`config.mk`:
```
export PLATFORM = ihp-sg13g2
export DESIGN_NAME = video_level_expander
export DESIGN_NICKNAME = d
export VERILOG_FILES = /design/src/rtl/video_level_expander.sv
export SDC_FILE = /design/constraint.sdc
export NUM_CORES = 1
export LEC_CHECK = 0
export BUFFER_PORTS_ARGS = -buffer_cell sg13g2_buf_2
export CORE_MARGIN = 20
export CORE_UTILIZATION = 45
export DETAILED_ROUTE_END_ITERATION = 16
export GPL_ROUTABILITY_DRIVEN = 0
export GPL_TIMING_DRIVEN = 0
export PLACE_DENSITY = 0.73
export SYNTH_ARGS = -nofsm -noshare
export SYNTH_HDL_FRONTEND = slang
export SYNTH_SLANG_ARGS = --single-unit
export TNS_END_PERCENT = 10
```
`constraint.sdc`:
```
create_clock -name clk -period 1.4 [get_ports clk]
set_input_delay 0.21 -clock clk [delete_from_list [all_inputs] [get_ports clk]]
set_output_delay 0.21 -clock clk [all_outputs]
set_load 0.05 [all_outputs]
```
`src/rtl/video_level_expander.sv`:
```
// Multi-channel colour-level expander: NCH codes of IN_W bits -> OUT_W-bit levels via shared LUT, bit-replicate or zero-pad.
// Latency: 1 clock from pix_valid to lvl_valid; cpu_rdata is 1 clock after cpu_addr.
// Backpressure: none; pixels and CPU accesses are ignored while busy (LUT self-init after reset).
// Ports: clk/rst (sync, active-high); mode, pix_valid, pix_blank, pix_in -> lvl_valid, lvl_out;
//        cpu_we, cpu_addr, cpu_wdata -> cpu_rdata (LUT access); busy high during LUT init.
module video_level_expander #(
    parameter int NCH      = 3,
    parameter int IN_W     = 5,
    parameter int OUT_W    = 8,
    parameter int MAX_CODE = 24
) (
    input  logic                   clk,
    input  logic                   rst,
    input  logic [1:0]             mode,
    input  logic                   pix_valid,
    input  logic                   pix_blank,
    input  logic [NCH*IN_W-1:0]    pix_in,
    output logic                   lvl_valid,
    output logic [NCH*OUT_W-1:0]   lvl_out,
    input  logic                   cpu_we,
    input  logic [IN_W-1:0]        cpu_addr,
    input  logic [OUT_W-1:0]       cpu_wdata,
    output logic [OUT_W-1:0]       cpu_rdata,
    output logic                   busy
);
    localparam int DEPTH   = 2**IN_W;
    localparam int OUT_MAX = 2**OUT_W - 1;
    // q grows to roughly (DEPTH-1)*OUT_MAX/MAX_CODE before saturation kicks in,
    // so size it for the full index range rather than just OUT_MAX+MAX_CODE.
    localparam int ACC_W   = OUT_W + IN_W + 1;

    localparam logic [ACC_W-1:0] Q_STEP = ACC_W'(OUT_MAX / MAX_CODE);
    localparam logic [ACC_W-1:0] R_STEP = ACC_W'(OUT_MAX % MAX_CODE);
    localparam logic [ACC_W-1:0] MAXC   = ACC_W'(MAX_CODE);

    typedef enum logic {ST_INIT, ST_RUN} state_t;

    state_t                 state_q, state_d;
    logic [IN_W-1:0]        idx_q, idx_d;
    logic [ACC_W-1:0]       q_q, q_d;
    logic [ACC_W-1:0]       r_q, r_d;
    logic                   busy_q, busy_d;
    logic                   lvl_valid_q, lvl_valid_d;
    logic [NCH*OUT_W-1:0]   lvl_out_q, lvl_out_d;
    logic [OUT_W-1:0]       cpu_rdata_q, cpu_rdata_d;

    logic [OUT_W-1:0]       lut_q [DEPTH];
    logic                   lut_we;
    logic [IN_W-1:0]        lut_waddr;
    logic [OUT_W-1:0]       lut_wdata;
    logic [ACC_W-1:0]       r_sum;
    logic [NCH*OUT_W-1:0]   levels;

    // Code repeated MSB-first until the output word is full.
    function automatic logic [OUT_W-1:0] replicate(input logic [IN_W-1:0] c);
        logic [OUT_W-1:0] o;
        o = '0;
        for (int j = 0; j < OUT_W; j++) begin
            o[OUT_W-1-j] = c[IN_W-1-(j % IN_W)];
        end
        return o;
    endfunction

    // Code left-aligned; low bits zero, or code truncated to its top bits.
    function automatic logic [OUT_W-1:0] zero_pad(input logic [IN_W-1:0] c);
        logic [OUT_W-1:0] o;
        o = '0;
        for (int j = 0; j < OUT_W; j++) begin
            if (j < IN_W) begin
                o[OUT_W-1-j] = c[(j < IN_W) ? (IN_W-1-j) : 0];
            end
        end
        return o;
    endfunction

    // Per-channel level selection; all channels read the LUT concurrently.
    always_comb begin
        levels = '0;
        for (int k = 0; k < NCH; k++) begin
            if (!pix_blank) begin
                case (mode)
                    2'd0:    levels[k*OUT_W +: OUT_W] = lut_q[pix_in[k*IN_W +: IN_W]];
                    2'd1:    levels[k*OUT_W +: OUT_W] = replicate(pix_in[k*IN_W +: IN_W]);
                    2'd2:    levels[k*OUT_W +: OUT_W] = zero_pad(pix_in[k*IN_W +: IN_W]);
                    default: levels[k*OUT_W +: OUT_W] = '0;
                endcase
            end
        end
    end

    always_comb begin
        state_d     = state_q;
        idx_d       = idx_q;
        q_d         = q_q;
        r_d         = r_q;
        busy_d      = busy_q;
        lvl_valid_d = 1'b0;
        lvl_out_d   = '0;
        cpu_rdata_d = '0;
        lut_we      = 1'b0;
        lut_waddr   = cpu_addr;
        lut_wdata   = cpu_wdata;
        r_sum       = r_q + R_STEP;

        case (state_q)
            ST_INIT: begin
                // Linear ramp by exact division: q/r track i*OUT_MAX/MAX_CODE.
                lut_we    = 1'b1;
                lut_waddr = idx_q;
                lut_wdata = (idx_q >= IN_W'(MAX_CODE)) ? OUT_W'(OUT_MAX) : q_q[OUT_W-1:0];
                if (r_sum >= MAXC) begin
                    r_d = r_sum - MAXC;
                    q_d = q_q + Q_STEP + ACC_W'(1);
                end else begin
                    r_d = r_sum;
                    q_d = q_q + Q_STEP;
                end
                idx_d = idx_q + IN_W'(1);
                if (idx_q == {IN_W{1'b1}}) begin
                    state_d = ST_RUN;
                    busy_d  = 1'b0;
                end
            end
            default: begin
                lut_we      = cpu_we;
                lvl_valid_d = pix_valid;
                lvl_out_d   = pix_valid ? levels : lvl_out_q;
                // Read happens before any same-edge write lands: no forwarding.
                cpu_rdata_d = lut_q[cpu_addr];
            end
        endcase
    end

    always_ff @(posedge clk) begin
        if (rst) begin
            state_q     <= ST_INIT;
            idx_q       <= '0;
            q_q         <= '0;
            r_q         <= '0;
            busy_q      <= 1'b1;
            lvl_valid_q <= 1'b0;
            lvl_out_q   <= '0;
            cpu_rdata_q <= '0;
        end else begin
            state_q     <= state_d;
            idx_q       <= idx_d;
            q_q         <= q_d;
            r_q         <= r_d;
            busy_q      <= busy_d;
            lvl_valid_q <= lvl_valid_d;
            lvl_out_q   <= lvl_out_d;
            cpu_rdata_q <= cpu_rdata_d;
        end
    end

    // Table storage is not reset; the init sweep rewrites every entry.
    always_ff @(posedge clk) begin
        if (!rst && lut_we) begin
            lut_q[lut_waddr] <= lut_wdata;
        end
    end

    assign lvl_valid = lvl_valid_q;
    assign lvl_out   = lvl_out_q;
    assign cpu_rdata = cpu_rdata_q;
    assign busy      = busy_q;
endmodule

```
Word-level counts from Yosys, hierarchy flattened:

Memories as Yosys holds them, arrays and structs flattened. A register that Yosys moved wholly into a read port is not among the register bits.
Index checks and enable logic that the tools add are counted.

* memories: 1
* bits in read-only memories: 0
* output and inout bits: 34
* input bits: 35
* latch bits: 0
* memory bits (writable): 256
* flip-flop bits (word level): 60
* logic and storage cells: 40

Memory list
* lut_q: words 32, width 8, rd ports 4, clocked after Yosys merged registers in 1, write ports 1, RTL line 47 `logic [OUT_W-1:0] lut_q [DEPTH];`

* reduce and logical (&&, ||, !) cells: 5
* multipliers: 0
* $add $sub $neg: 5
* mux-type cells: 16
* order comparisons: 2
* bitwise operators: 1
* shift operators: 0
* div/mod/pow operators: 0
* eq/ne operators: 3

Operators with widths (number)
* case mux 8 bit (3 select lines): 3
* two-way mux 8 bit: 5
* adder 14 x 4 -> 14 bit, second input constant: 2
* two-way mux 14 bit: 2
* adder 14 x 1 -> 14 bit, second input constant: 1
* >= comparator 14 x 5 -> 1 bit, second input constant: 1
* subtractor 14 x 5 -> 14 bit, second input constant: 1
* adder 5 x 1 -> 5 bit, second input constant: 1
* equality test 5 bit, second input constant: 1
* >= comparator 5 bit, second input constant: 1
* two-way mux 1 bit: 5
* two-way mux 5 bit: 1
* equality test 2 x 1 -> 1 bit, second input constant: 1
* equality test 2 bit, second input constant: 1
* logical NOT 2 bit: 1
* AND reduction 2 bit: 1
* OR reduction 2 bit: 1
* logical AND 1 bit: 1
* logical NOT 1 bit: 1
* NOT 1 bit: 1

Logic depth before layout (Yosys ltp):

Gate-level depths: netlist (run 1).

* depth after elaboration: 4
* mapped depth: 9
* depth with buffers taken out: 5

Worst setup path before layout (run 1):

Ideal clock, no wire load.

* path kind: input to register
* from: input port pix_in[2]
* to: register lvl_out_q[2], in the netlist lvl_out[2]
* arrival time: 1.198 ns
* library setup time: 0.126 ns
* stages on the path: 7
* buffers on the path: 3
* data required time: 1.274 ns
* path slack: 0.076 ns
* cell sequence: buf_1 -> buf_4 -> buf_4 -> mux4_1 -> a221oi_1 -> a21o_1 -> nand3_1

* cells in the longest elaborated chain, start to end: 3

Ends and longest elaborated chain
* start, declared: RTL line 17 `input logic [NCH*IN_W-1:0] pix_in,`
* memory read (32 x 8 bit)
* case mux 8 bit (3 select lines): RTL line 81 `case (mode)`
* two-way mux 8 bit: RTL line 80 `if (!pix_blank) begin`
* end signal, assigned: RTL line 151 `lvl_out_q <= lvl_out_d;`
* end, declared: RTL line 44 `logic [NCH*OUT_W-1:0] lvl_out_q, lvl_out_d;`

No other way between the ends.
A chain may end at the register's enable or synchronous reset.

Worst setup path after layout (run 1):

* from: input port pix_in[3]
* to: register lvl_out_q[2], in the netlist lvl_out[2]

Same word-level chain as after synthesis.

==> impl_metrics.ini, run 1 <==
[floorplan]
dieHeight_um = 342.6
dieArea_mm2 = 0.1174
die_x_um = 342.6
start_util_pct = 45.62
ios = 69
rows = 79
tap-cell-count = 0
coreArea_mm2 = 0.09030

[sta]
whs_ns = 0.2145
slew_violations = 0
drv_fanout = 0
rsz0062_at_grt = yes
slew_headroom_pct = 85.06
fin_ws_ns = -0.1250
fin_crit_sh_pct = 108.9
skew_ns = 0.009298
hold_viol = 0
tightestPinTransition_ns = 0.3746
fmax_mhz = 655.8
tns_ns = -5.540
period_minus_slack_ns = 1.525
setup_viol = 131

[status]
violations = negative setup slack
status = finished, violations left

[finish]
nets = 2537
fin_util_pct = 54.87
area_growth_pct = 20.28
diodes = 0
layout-drive-gt1-share_pct = 17.63
fin_cells = 2501
final_area_mm2 = 0.04955

[synthesis]
synth_area_leaders = dfrbpq_1 (38%), mux4_1 (26%), mux2_1 (14%), buf_1 (5.6%), buf_2 (2.2%)
ys_top_cells_by_count = mux2_1 (326), dfrbpq_1 (318), buf_1 (316)
yosysTopAreaCellShare_pct = 37.82
avgSynthCellArea_um2 = 21.41
ys_types = 39
netlist.top_cell.by_area = dfrbpq_1
synth-seq-cells = 318
synthCells = 1924
syn-cell-area_mm2 = 0.04120
post-synth-top-count-cell = mux2_1
ys_seq_area_share_pct = 37.82
yosysWarnings = 1
synth-main-ff-cell = dfrbpq_1

[worst_setup_path]
critical_path.max_stage_delay_ns = 0.30
critPathArrivalTime_ns = 1.67
slowest_stage = buf_1
critPathBufInv = 3
crit_path_cell_trace = buf_1, buf_1, buf_1, nor2_1, a22oi_1, nand3_1, nand3_1, nand3_1
startpoint_type = primary input
path_class = in2reg
r2r_slack_ns = -0.12
cp-end-kind = flip-flop
critical_path.top_delay_family = buffers and inverters
cp_data_required_time_ns = 1.54
critPathMaxFanout = 8

[route]
vias = 18230
first_pass_iters = 5
drtIter0Drc = 1792
ant_nets = 0
route.detailed.drc = 0
post_drt_wl_per_cell_um = 47.88
wl_mm = 119.7
via_per_inst = 7.289

[global_routing]
first_global_vias = 17748
antenna_found_initial = 0
overflow = 0
grt_pass1_wl_mm = 163.7
grt_max_degree = 9
grt_usage_pct = 13.01

[run]
cap_violations = 0

[clocking]
cts_tree = built
cts_root_buf = buf_16
holdBufCountCts = 0
cts_sinks = 318
clkLatencyLatePin_ns = 0.28
numCtsBuffers = 49
cts.clk_slew.worst_paths_ns = 0.03
cts_buffer_depth = 3
cts_htree_levels = 3

[power]
power_density_mw_per_mm2 = 555.9
p_leak_uw = 2.948
vdd_drop_max_v = 0.01168

[placed_design]
hpwlAfterDp_mm = 94.88
portBuffers = 46
dpl.cell_count = 2416
place_area_mm2 = 0.04485

[worst_hold_path]
hold_path.class = in2reg
[where the power goes]
part           switching [uW]  total, uW  internal, uW
Combinational            3090       6130          3040
Clock                    2840       7940          5100
Sequential                126      13500         13300
Total                    6060      27500         21500
[layout by cell type (no fill, tap or decap), types with 20 or more instances in the layout]
cell      count
nor2b_1      27
a22oi_1      26
nor3_1       23
buf_2       148
mux2_1      323
nand3_1      39
dfrbpq_1    317
nand2_1      66
buf_8       106
o21ai_1      71
buf_1       350
nand2b_1     33
buf_4        81
buf_16       57
inv_1        22
mux4_1      278
nand4_1      20
tiehi       318
nor2_1       35
[final timing paths]
| kind | startpoint | cells after the start | endpoint |
|---|---|---|---|
| max | pix_in[3] | 8 | lvl_out[2] |
| min reg2reg | lvl_out[6] | 2 | lvl_out[6] |
| min | pix_in[9] | 3 | lvl_out[10] |
| max reg2reg | state_q | 9 | cpu_rdata[6] |
[area by class of cell]
| class | count | area, um^2 |
|---|---|---|
| buffer | 480 | 4959 |
| fill | 4511 | 40750 |
| tie | 318 | 2308 |
| sequential | 318 | 15580 |
| clock inverter | 1 | 7.258 |
| timing repair buffer | 213 | 2963 |
| inverter | 26 | 156.0 |
| clock buffer | 49 | 2223 |
| multi-input combinational | 1096 | 21360 |
[kinds of logic (layout without fill, tap and decap cells)]
kind of cell | after synthesis | in the layout | share of synthesized area [%]
XOR/XNOR | 7 | 7 | 0.2466
flip-flops | 318 | 318 | 37.82
AO/OA/AOI/OAI | 143 | 143 | 3.455
other | 1 | 318 | 0.01762
buffers and inverters | 509 | 769 | 10.65
AND/OR/NAND/NOR | 342 | 342 | 7.743
multiplexers | 604 | 604 | 40.07
[state kept, by name, indices dropped and copies added, names as in the netlist]
| name | cells |
|---|---|
| q_q | 8 |
| lut_q | 256 |
| lvl_out | 24 |
| busy | 1 |
| r_q | 14 |
| idx_q | 5 |
| state_q | 1 |
| cpu_rdata | 8 |
| lvl_valid | 1 |
[layer usage]
| layer | GRT usage, % | routed length [um] | share of wire (%) |
|---|---|---|---|
| Metal5 | 1.032 | 2863 | 2.4 |
| Metal4 | 3.021 | 13910 | 12 |
| Metal2 | 28.44 | 51110 | 43 |
| Metal3 | 20.51 | 51850 | 43 |
[worst reg2reg max path: cells and delay by family, from the launching register on]
kind                   cells  stage delay, ns
buffers and inverters      6            0.44
flip-flops                 1            0.20
AO/OA/AOI/OAI              1            0.33
AND/OR/NAND/NOR            2            0.33
[through the flow]
step	power [uW]	setup WS [ns]
global route	28140	-0.1972
detailed placement	19120	-1.474
floorplan	17560	0.07604
finish	27550	-0.1250
CTS	27120	-0.2352
global placement	18700	-0.5411
[timing repair]
action	in CTS	in global routing
setup endpoints to repair	308	301
setup buffers	21	20
gates cloned	0	0
pin swaps	30	32
resized for setup	270	129
Power figures use the tool's default switching activity.
==> run 2, diff against run 1 <==
--- a/config.mk
+++ b/config.mk
@@ -7,11 +7,11 @@
 export LEC_CHECK = 0
 export BUFFER_PORTS_ARGS = -buffer_cell sg13g2_buf_2
 export CORE_MARGIN = 20
-export CORE_UTILIZATION = 45
+export CORE_UTILIZATION = 63
 export DETAILED_ROUTE_END_ITERATION = 16
 export GPL_ROUTABILITY_DRIVEN = 0
 export GPL_TIMING_DRIVEN = 0
-export PLACE_DENSITY = 0.73
+export PLACE_DENSITY = 0.93
 export SYNTH_ARGS = -nofsm -noshare
 export SYNTH_HDL_FRONTEND = slang
 export SYNTH_SLANG_ARGS = --single-unit
==> impl_metrics.ini, run 2 (same netlist as run 1, synthesis figures left out) <==
[worst_setup_path]
startpoint_type = primary input
cpMostUsedCell = buf_1
slowest_stage = a221oi_1
critPathArrivalTime_ns = 1.85
reg2reg_to = lvl_out[22]
crit_start = pix_in[14]
r2r_cells = 9
cp-end-kind = flip-flop
cp_data_required_time_ns = 1.60
r2r_slack_ns = -0.19
critPathBufInv = 5
critical_path.top_delay_family = buffers and inverters
reg2reg_from = state_q
critical_path.max_stage_delay_ns = 0.36
path_class = in2reg
critPathMaxFanout = 8
crit_path_cell_trace = buf_1, buf_2, buf_1, buf_1, buf_2, o21ai_1, a221oi_1, a21o_1

[floorplan]
rows = 66
dieArea_mm2 = 0.08745
die_x_um = 295.7
coreArea_mm2 = 0.06371
ios = 69
dieHeight_um = 295.7
tap-cell-count = 0
start_util_pct = 64.66

[run]
cap_violations = 0

[sta]
setup_viol = 195
hold_viol = 0
drv_fanout = 0
tightestPinTransition_ns = 0.3691
fin_ws_ns = -0.2464
tns_ns = -8.249
slew_violations = 0
slew_headroom_pct = 85.28
rsz0062_at_grt = yes
period_minus_slack_ns = 1.646
fin_crit_sh_pct = 117.6
skew_ns = 0.01359
fmax_mhz = 607.4

[clocking]
holdBufCountCts = 0
cts.clk_slew.worst_paths_ns = 0.03
cts_sinks = 318
cts_tree = built
numCtsBuffers = 49
cts_htree_levels = 3
clkLatencyLatePin_ns = 0.33
cts_buffer_depth = 3
cts_root_buf = buf_8

[power]
p_clk_share_pct = 27.1
combPwrFrac_pct = 23.8
p_switching_uw = 6463
internal_power_uw = 21040
vdd_drop_max_v = 0.01687
p_leak_uw = 1.385
p_total_uw = 27500
power_density_mw_per_mm2 = 561.7
switching_share_pct = 23.50
pwr-share-seq_pct = 49.1

[finish]
layout_commonest_cell = buf_1
nets = 2524
layout-drive-gt1-share_pct = 17.77
diodes = 0
fin_util_pct = 76.86
area_growth_pct = 18.86
top_register = lut_q
final_cell_mix = buf_1 (343), mux2_1 (324), tiehi (318), dfrbpq_1 (316), mux4_1 (278)
final_area_mm2 = 0.04897
largest_reg_flops = 256

[route]
top_layer = Metal5
via_per_inst = 8.525
wl_metal3_mm = 49.15
drt-metal2-wl_mm = 53.60
wl_metal4_mm = 29.43
route.detailed.drc = 0
vias = 21210
drtIter0Drc = 3097
first_pass_iters = 8
wl_mm = 137.0
post_drt_wl_per_cell_um = 55.08
ant_nets = 0

[status]
status = finished, violations left
violations = negative setup slack

[worst_hold_path]
hold_path.class = in2reg
hold-path-endpoint = lvl_out[10]
holdPathStages = 3
worstHoldStart = pix_in[9]

[global_routing]
grt_usage_pct = 18.55
first_global_vias = 18992
grt_pass1_wl_mm = 177.3
antenna_found_initial = 0
grt_max_degree = 9
overflow = 0

[placed_design]
hpwlAfterDp_mm = 92.65
place_area_mm2 = 0.04485
portBuffers = 46
## run 2: worst max-delay path by stage
stage               slack, ns  cells past startpoint           end
floorplan                0.08                      7    lvl_out[2]
global route            -0.19                     10  lut_q[31][2]
detailed placement      -1.46                     10   lvl_out[15]
global placement        -0.43                      9   lvl_out[22]
finish                  -0.25                      8   lvl_out[18]
CTS                     -0.22                     10   lvl_out[19]
## run 2: worst min-delay path, delay by kind of cell
family                 cells  cell delay, ns
buffers and inverters      1            0.08
AOI/OAI and AO/OA          2            0.13
## run 2: metal layers
layer	up-vias	GRT usage, %
Metal1	8273	-
Metal2	9666	42.28
Metal3	2782	25.37
Metal4	489	7.865
Metal5	-	1.201
## run 2: cell type report
class | count | area, um^2
buffer | 477 | 4821
clock buffer | 49 | 2027
clock inverter | 1 | 7.258
fill | 2073 | 14740
inverter | 26 | 150.6
multi-input combinational | 1096 | 21370
sequential | 318 | 15580
tie | 318 | 2308
timing repair buffer | 203 | 2705
## run 2: power groups by stage
stage | Clock [uW] | Sequential (uW) | Combinational, uW
3_5_place_dp | 0 | 13600 | 5510
3_3_place_gp | 0 | 13500 | 5030
4_1_cts | 7280 | 13500 | 5770
5_1_grt | 7650 | 13500 | 6640
2_1_floorplan | 0 | 13500 | 4030
6_report | 7460 | 13500 | 6530
## run 2: through the flow
stage,std cells,setup WS (ns),hold slack [ns]
global placement,2287,-0.4310,0.2809
finish,2488,-0.2464,0.1668
floorplan,2241,0.07604,0.2850
detailed placement,2416,-1.458,0.2897
global route,2488,-0.1865,0.1396
CTS,2478,-0.2179,0.1248
## run 2: timing repair
action                     in CTS  in global routing
gates resized for setup       242                141
hold endpoints to repair        0                  0
setup buffers                  17                 18
pin swaps                      23                 44
setup endpoints to repair     309                298
